File: config.mk
export PLATFORM = ihp-sg13g2
export DESIGN_NAME = turn_controller
export DESIGN_NICKNAME = d
export VERILOG_FILES = /design/src/rtl/turn_controller_pkg.sv /design/src/rtl/turn_controller_button_conditioner.sv /design/src/rtl/turn_controller.sv
export SDC_FILE = /design/constraint.sdc
export NUM_CORES = 1
export LEC_CHECK = 0
export ABC_CLOCK_PERIOD_IN_PS = 3000
export BUFFER_PORTS_ARGS = -buffer_cell sg13g2_buf_2
export CORE_UTILIZATION = 40
export CTS_BUF_LIST = sg13g2_buf_4
export DETAILED_ROUTE_END_ITERATION = 10
export PLACE_DENSITY = 0.64
export SYNTH_ARGS = -nofsm -noshare
export SYNTH_HDL_FRONTEND = slang
export SYNTH_HIERARCHICAL = 1
export SYNTH_SLANG_ARGS = --single-unit
File: constraint.sdc
create_clock -name clk -period 3 [get_ports clk]
set_input_delay 0.9 -clock clk [delete_from_list [all_inputs] [get_ports clk]]
set_output_delay 0.9 -clock clk [all_outputs]
set_load 0.01 [all_outputs]
File: src/rtl/turn_controller_pkg.sv
// rtl/turn_controller_pkg.sv - shared state and player encodings for the chess clock game flow
// Purpose: state enum for the turn FSM, player codes shared with the timer-control
//          stage, and decode helpers used to build the registered outputs.
// Ports:   none (package).
package turn_controller_pkg;

  typedef enum logic [2:0] {
    S_IDLE   = 3'd0,
    S_RUN1   = 3'd1,
    S_RUN2   = 3'd2,
    S_PAUSE1 = 3'd3,
    S_PAUSE2 = 3'd4,
    S_OVER   = 3'd5
  } state_t;

  // Must stay identical to the codes decoded by the timer-control stage.
  localparam logic [1:0] P_NONE = 2'b00;
  localparam logic [1:0] P_ONE  = 2'b01;
  localparam logic [1:0] P_TWO  = 2'b10;

  function automatic logic [1:0] player_of(input state_t s);
    case (s)
      S_RUN1, S_PAUSE1: player_of = P_ONE;
      S_RUN2, S_PAUSE2: player_of = P_TWO;
      default:          player_of = P_NONE;
    endcase
  endfunction

  function automatic logic enable_of(input state_t s);
    enable_of = (s == S_RUN1) || (s == S_RUN2);
  endfunction

endpackage

File: src/rtl/turn_controller_button_conditioner.sv
// rtl/turn_controller_button_conditioner.sv - synchronizer, debouncer and rising-edge press detector for one raw button
// Purpose: bring a raw push-button into the clock domain, accept a level change only
//          after it has been stable for DEBOUNCE_CYCLES edges, and emit a one-cycle
//          press pulse on each debounced rising edge.
// Ports:   clk    - system clock
//          reset  - asynchronous active-high reset
//          raw    - raw button level
//          press  - one-cycle pulse on debounced press
module button_conditioner #(
  parameter int SYNC_STAGES     = 2,
  parameter int DEBOUNCE_CYCLES = 1_000_000
) (
  input  logic clk,
  input  logic reset,
  input  logic raw,
  output logic press
);

  // Counter only needs to reach DEBOUNCE_CYCLES-1; the final edge commits the level.
  localparam int CNT_W = (DEBOUNCE_CYCLES > 1) ? $clog2(DEBOUNCE_CYCLES) : 1;
  localparam logic [CNT_W-1:0] CNT_LAST = CNT_W'(DEBOUNCE_CYCLES - 1);

  logic [SYNC_STAGES-1:0] sync_q;
  logic                   s;
  logic                   stable;
  logic                   stable_d;
  logic [CNT_W-1:0]       cnt;

  assign s = sync_q[SYNC_STAGES-1];

  always_ff @(posedge clk or posedge reset) begin
    if (reset) begin
      sync_q <= '0;
    end else begin
      sync_q <= {sync_q[SYNC_STAGES-2:0], raw};
    end
  end

  always_ff @(posedge clk or posedge reset) begin
    if (reset) begin
      stable   <= 1'b0;
      stable_d <= 1'b0;
      cnt      <= '0;
    end else begin
      stable_d <= stable;
      if (s == stable) begin
        cnt <= '0;
      end else if (cnt == CNT_LAST) begin
        stable <= s;
        cnt    <= '0;
      end else begin
        cnt <= cnt + 1'b1;
      end
    end
  end

  assign press = stable & ~stable_d;

endmodule

File: src/rtl/turn_controller.sv
// rtl/turn_controller.sv - game-flow master of the chess clock
// Purpose: conditions the four push-buttons, runs the turn/pause/game-over FSM and
//          drives the timer enable and active player, counting completed handovers.
// Ports:   clk, reset (async, active-high)
//          btn_p1, btn_p2, btn_start, btn_new - raw push-buttons
//          timeout1, timeout2                 - per-player time exhausted flags
//          enable, player[1:0]                - timer run control
//          game_over, loser[1:0]              - result of a timeout
//          move_count[MOVE_W-1:0]             - saturating handover count
module turn_controller
  import turn_controller_pkg::*;
#(
  parameter int SYNC_STAGES     = 2,
  parameter int DEBOUNCE_CYCLES = 1_000_000,
  parameter int MOVE_W          = 8
) (
  input  logic              clk,
  input  logic              reset,
  input  logic              btn_p1,
  input  logic              btn_p2,
  input  logic              btn_start,
  input  logic              btn_new,
  input  logic              timeout1,
  input  logic              timeout2,
  output logic              enable,
  output logic [1:0]        player,
  output logic              game_over,
  output logic [1:0]        loser,
  output logic [MOVE_W-1:0] move_count
);

  logic p1_press, p2_press, start_press, new_press;

  button_conditioner #(.SYNC_STAGES(SYNC_STAGES), .DEBOUNCE_CYCLES(DEBOUNCE_CYCLES)) u_btn_p1 (
    .clk(clk), .reset(reset), .raw(btn_p1), .press(p1_press));
  button_conditioner #(.SYNC_STAGES(SYNC_STAGES), .DEBOUNCE_CYCLES(DEBOUNCE_CYCLES)) u_btn_p2 (
    .clk(clk), .reset(reset), .raw(btn_p2), .press(p2_press));
  button_conditioner #(.SYNC_STAGES(SYNC_STAGES), .DEBOUNCE_CYCLES(DEBOUNCE_CYCLES)) u_btn_start (
    .clk(clk), .reset(reset), .raw(btn_start), .press(start_press));
  button_conditioner #(.SYNC_STAGES(SYNC_STAGES), .DEBOUNCE_CYCLES(DEBOUNCE_CYCLES)) u_btn_new (
    .clk(clk), .reset(reset), .raw(btn_new), .press(new_press));

  state_t            state, state_n;
  logic [1:0]        loser_n;
  logic [MOVE_W-1:0] moves_n;
  logic [MOVE_W-1:0] moves_inc;

  // Saturate rather than wrap so a long game never reads as a short one.
  assign moves_inc = (move_count == {MOVE_W{1'b1}}) ? move_count : move_count + MOVE_W'(1);

  always_ff @(posedge clk or posedge reset) begin
    if (reset) begin
      state <= S_IDLE;
    end else begin
      state <= state_n;
    end
  end

  // Priority: new game, then timeout, then active player's handover, then start.
  always_comb begin
    state_n = state;
    loser_n = loser;
    moves_n = move_count;
    if (new_press) begin
      state_n = S_IDLE;
      loser_n = P_NONE;
      moves_n = '0;
    end else begin
      case (state)
        S_IDLE: begin
          if (start_press) state_n = S_RUN1;
        end
        S_RUN1: begin
          if (timeout1) begin
            state_n = S_OVER;
            loser_n = P_ONE;
          end else if (p1_press) begin
            state_n = S_RUN2;
            moves_n = moves_inc;
          end else if (start_press) begin
            state_n = S_PAUSE1;
          end
        end
        S_RUN2: begin
          if (timeout2) begin
            state_n = S_OVER;
            loser_n = P_TWO;
          end else if (p2_press) begin
            state_n = S_RUN1;
            moves_n = moves_inc;
          end else if (start_press) begin
            state_n = S_PAUSE2;
          end
        end
        S_PAUSE1: begin
          if (start_press) state_n = S_RUN1;
        end
        S_PAUSE2: begin
          if (start_press) state_n = S_RUN2;
        end
        S_OVER: begin
          state_n = S_OVER;
        end
        default: begin
          state_n = S_IDLE;
        end
      endcase
    end
  end

  // Outputs are registered from the next state so they align with the state register.
  always_ff @(posedge clk or posedge reset) begin
    if (reset) begin
      enable     <= 1'b0;
      player     <= P_NONE;
      game_over  <= 1'b0;
      loser      <= P_NONE;
      move_count <= '0;
    end else begin
      enable     <= enable_of(state_n);
      player     <= player_of(state_n);
      game_over  <= (state_n == S_OVER);
      loser      <= loser_n;
      move_count <= moves_n;
    end
  end

endmodule

==> metrics <==
pins over their fanout limit 1; f_max 601.2 MHz; via count 4501; crit-path max cell delay 0.24 ns; Final Slew Violations 0; cts repair resizes 0; Place WS 1.159 ns; Cell Int Power 2.670 mW; I/O pin count 22; wl on Metal2 9.328 mm; mapped cell area 10340 um2; hold crit path type flop to flop; Hold-fix buffers, CTS 0; commonest non-fill, non-tap cells in the layout 113 x dfrbpq_1, 66 x nor2_1, 58 x inv_1; CTS tree done; clock skew 0.01088 ns; vias in the first global route 4467; DRT Pass-1 Iters 4; setup slack on the worst flop-to-flop path 1.56 ns; R2R cell count 5; H-tree depth 5; critical path cell sequence buf_2; grt total ovfl 0; initial antenna violation count 0; post-synth top area cell dfrbpq_1; Worst-Skew Late Latency 0.39 ns; antenna diode count 0; Num CTS Buffers 49; Area Growth Syn to Fin 8.930%; Final setup viols 0; worst vdd ir 6.669 mV; Core ar. 25450 um2; cells after synthesis 584; CP Launch Type flop; failing checks fanout limit; Final Hold Viols 0; WL final 16.64 mm; CP max FO 7; pwr/cell area 280.5 nW/um2; Bufs and invs on worst path 1; FF-to-FF End u_btn_new/cnt[18]; Compound-Gate Fraction of Synth Area 7.526%; Site Rows 42; wire length of the first global-routing pass 27.36 mm; DRC 0; FILL cells 1516; post-detail-place hpwl 11.69 mm; crit path kind flop to primary output; mux contribution to synthesized area 1.053%; Metal4 routed WL 323 um; share of the synthesized area in the top cell type 53.53%; sw frac 15.48%; Placed Instances 615; synth top area cells dfrbpq_1 54%, xnor2_1 5.6%, nor2_1 4.6%, nand3_1 3.5%, nor4_1 2.9%; Psw 0.4894 mW; Crit path required time 2.10 ns; prevailing post-synth register cell dfrbpq_1; final core utilization 44.26%; Initial Utilization 40.63%; combinational share of power 1.8%; Least-Margin Pin Slew 0.3184 ns; crit share post-route 55.45%; CP arrival 0.76 ns; leading cell type in the layout, fill and taps excluded dfrbpq_1; Post-Syn Area per Cell 17.71 um2; highest routed layer Metal5; Initial DRC Count 272; crit-path leading delay family flip-flops; Port-buffer cells 21; min Tclk post-route 1.663 ns; FF+latch count, synth 113; Clock Power Share 33.1%; Post-DRT Antenna Nets 0; Post CTS Setup Buffer Count 0; Die Height 195.8 um; Yosys cell types 32; Reg power frac 65.1%; Max Buffers Root-to-Sink 3; Hold Crit Endpoint u_btn_new/sync_q[1]; sequential share of the synthesized area 53.53%; vias per cell 6.629; Worst setup EP type primary output; Setup WS post-layout 1.337 ns; GRT Util Overall 5.910%; MaxCap Viol Count 0; CP max-delay cell dfrbpq_1; DR WL/cell 24.51 um; Placer Congestion 0.4604; WHS 0.1930 ns; Metal3 wirelength from detailed routing 6.984 mm; largest net degree at the start of global routing 17; largest family of logic cells by synthesized area simple AND/OR/NAND/NOR gates; reg2reg start u_btn_new/cnt[0]; Sink Count 113; RSZ-0062 raised after global routing false; Worst-path clk slew 0.04 ns; worst hold stages 0; Die ar. 38340 um2; TNS Setup 0 ns; Die Span X 195.8 um; Slew HR 87.30%; clk root buf buf_4; Leak 929.0 nW; yosys warns 7; # Taps 0; fin nets 674; run status finished, violations left; origin of the worst min-delay path u_btn_new/sync_q[0]; Final Non-Filler Cells 679; share of layout cells above drive strength 1 11.49%; XOR/XNOR Fraction of Synth Area 7.298%; Mapped Nets 592; simple-gate share of the synthesized area 25.65%
## layout make-up
cell class                 count  area (um2)  share of cell area [%]
timing repair buffer          50       401.0                   3.559
sequential                   113        5536                   49.14
clock inverter                15       81.65                  0.7248
clock buffer                  49       711.2                   6.313
inverter                      44       241.3                   2.142
multi-input combinational    408        4295                   38.12
## stage by stage
| step | instance area (um2) | power [mW] |
|---|---|---|
| floorplan | 10340 | 2.115 |
| global placement | 10470 | 2.133 |
| detailed placement | 10470 | 2.136 |
| CTS | 11270 | 3.176 |
| global route | 11270 | 3.268 |
| finish | 11270 | 3.160 |
## power groups by stage
stage          Clock [mW]  Sequential, mW  Combinational [mW]
3_3_place_gp            0            2.08              0.0570
6_report             1.05            2.06              0.0583
4_1_cts              1.06            2.06              0.0596
2_1_floorplan           0            2.07              0.0417
3_5_place_dp            0            2.08              0.0592
5_1_grt              1.15            2.06              0.0652
## sequential cells by signal (all words and copies together), names as in the netlist, 2 cells and up
| register | flops |
|---|---|
| u_btn_start/sync_q | 2 |
| u_btn_p2/sync_q | 2 |
| u_btn_p2/cnt | 20 |
| u_btn_new/cnt | 20 |
| move_count | 8 |
| u_btn_p1/cnt | 20 |
| player | 2 |
| loser | 2 |
| u_btn_p1/sync_q | 2 |
| state | 3 |
| u_btn_start/cnt | 20 |
| u_btn_new/sync_q | 2 |
## how the worst max path moves through the flow
stage	endpoint	slack [ns]	cells after the start	startpoint
floorplan	move_count[1]	1.34	5	timeout1
finish	move_count[5]	1.34	1	move_count[5]
detailed placement	move_count[1]	1.16	6	timeout1
CTS	move_count[5]	1.31	1	move_count[5]
global route	move_count[5]	1.25	1	move_count[5]
global placement	move_count[1]	1.19	6	timeout1
## Yosys cell counts (2+ instances only)
cell and n:
a21oi_2 2, and4_1 10, buf_8 4, xnor2_1 40, nor4_1 28, dfrbpq_1 113
buf_1 10, nand2b_1 12, nor2_1 66, nand2_1 23, nand3_1 40, a221oi_1 20
inv_1 43, and2_1 18, a21o_1 6, and3_1 10, nor3_2 4, buf_4 4
nor3_1 19, o21ai_1 27, or2_1 3, nand4_1 23, nor2b_1 7, xor2_1 12
or3_1 4, a21oi_1 14, nand3b_1 12, mux2_1 6
## logic make-up (layout without fill, tap and decap cells)
group	count (synthesis)	after routing
AND/OR/NAND/NOR	280	280
buffers and inverters	63	158
XOR/XNOR	52	52
flip-flops	113	113
AO/OA/AOI/OAI	70	70
multiplexers	6	6
## routing by layer
layer	up-vias	global-route usage, %
Metal5	-	0
Metal4	2	0
Metal3	88	8.706
Metal2	2083	15.74
Metal1	2328	-
Note: power is estimated with default switching activity, not from simulation.
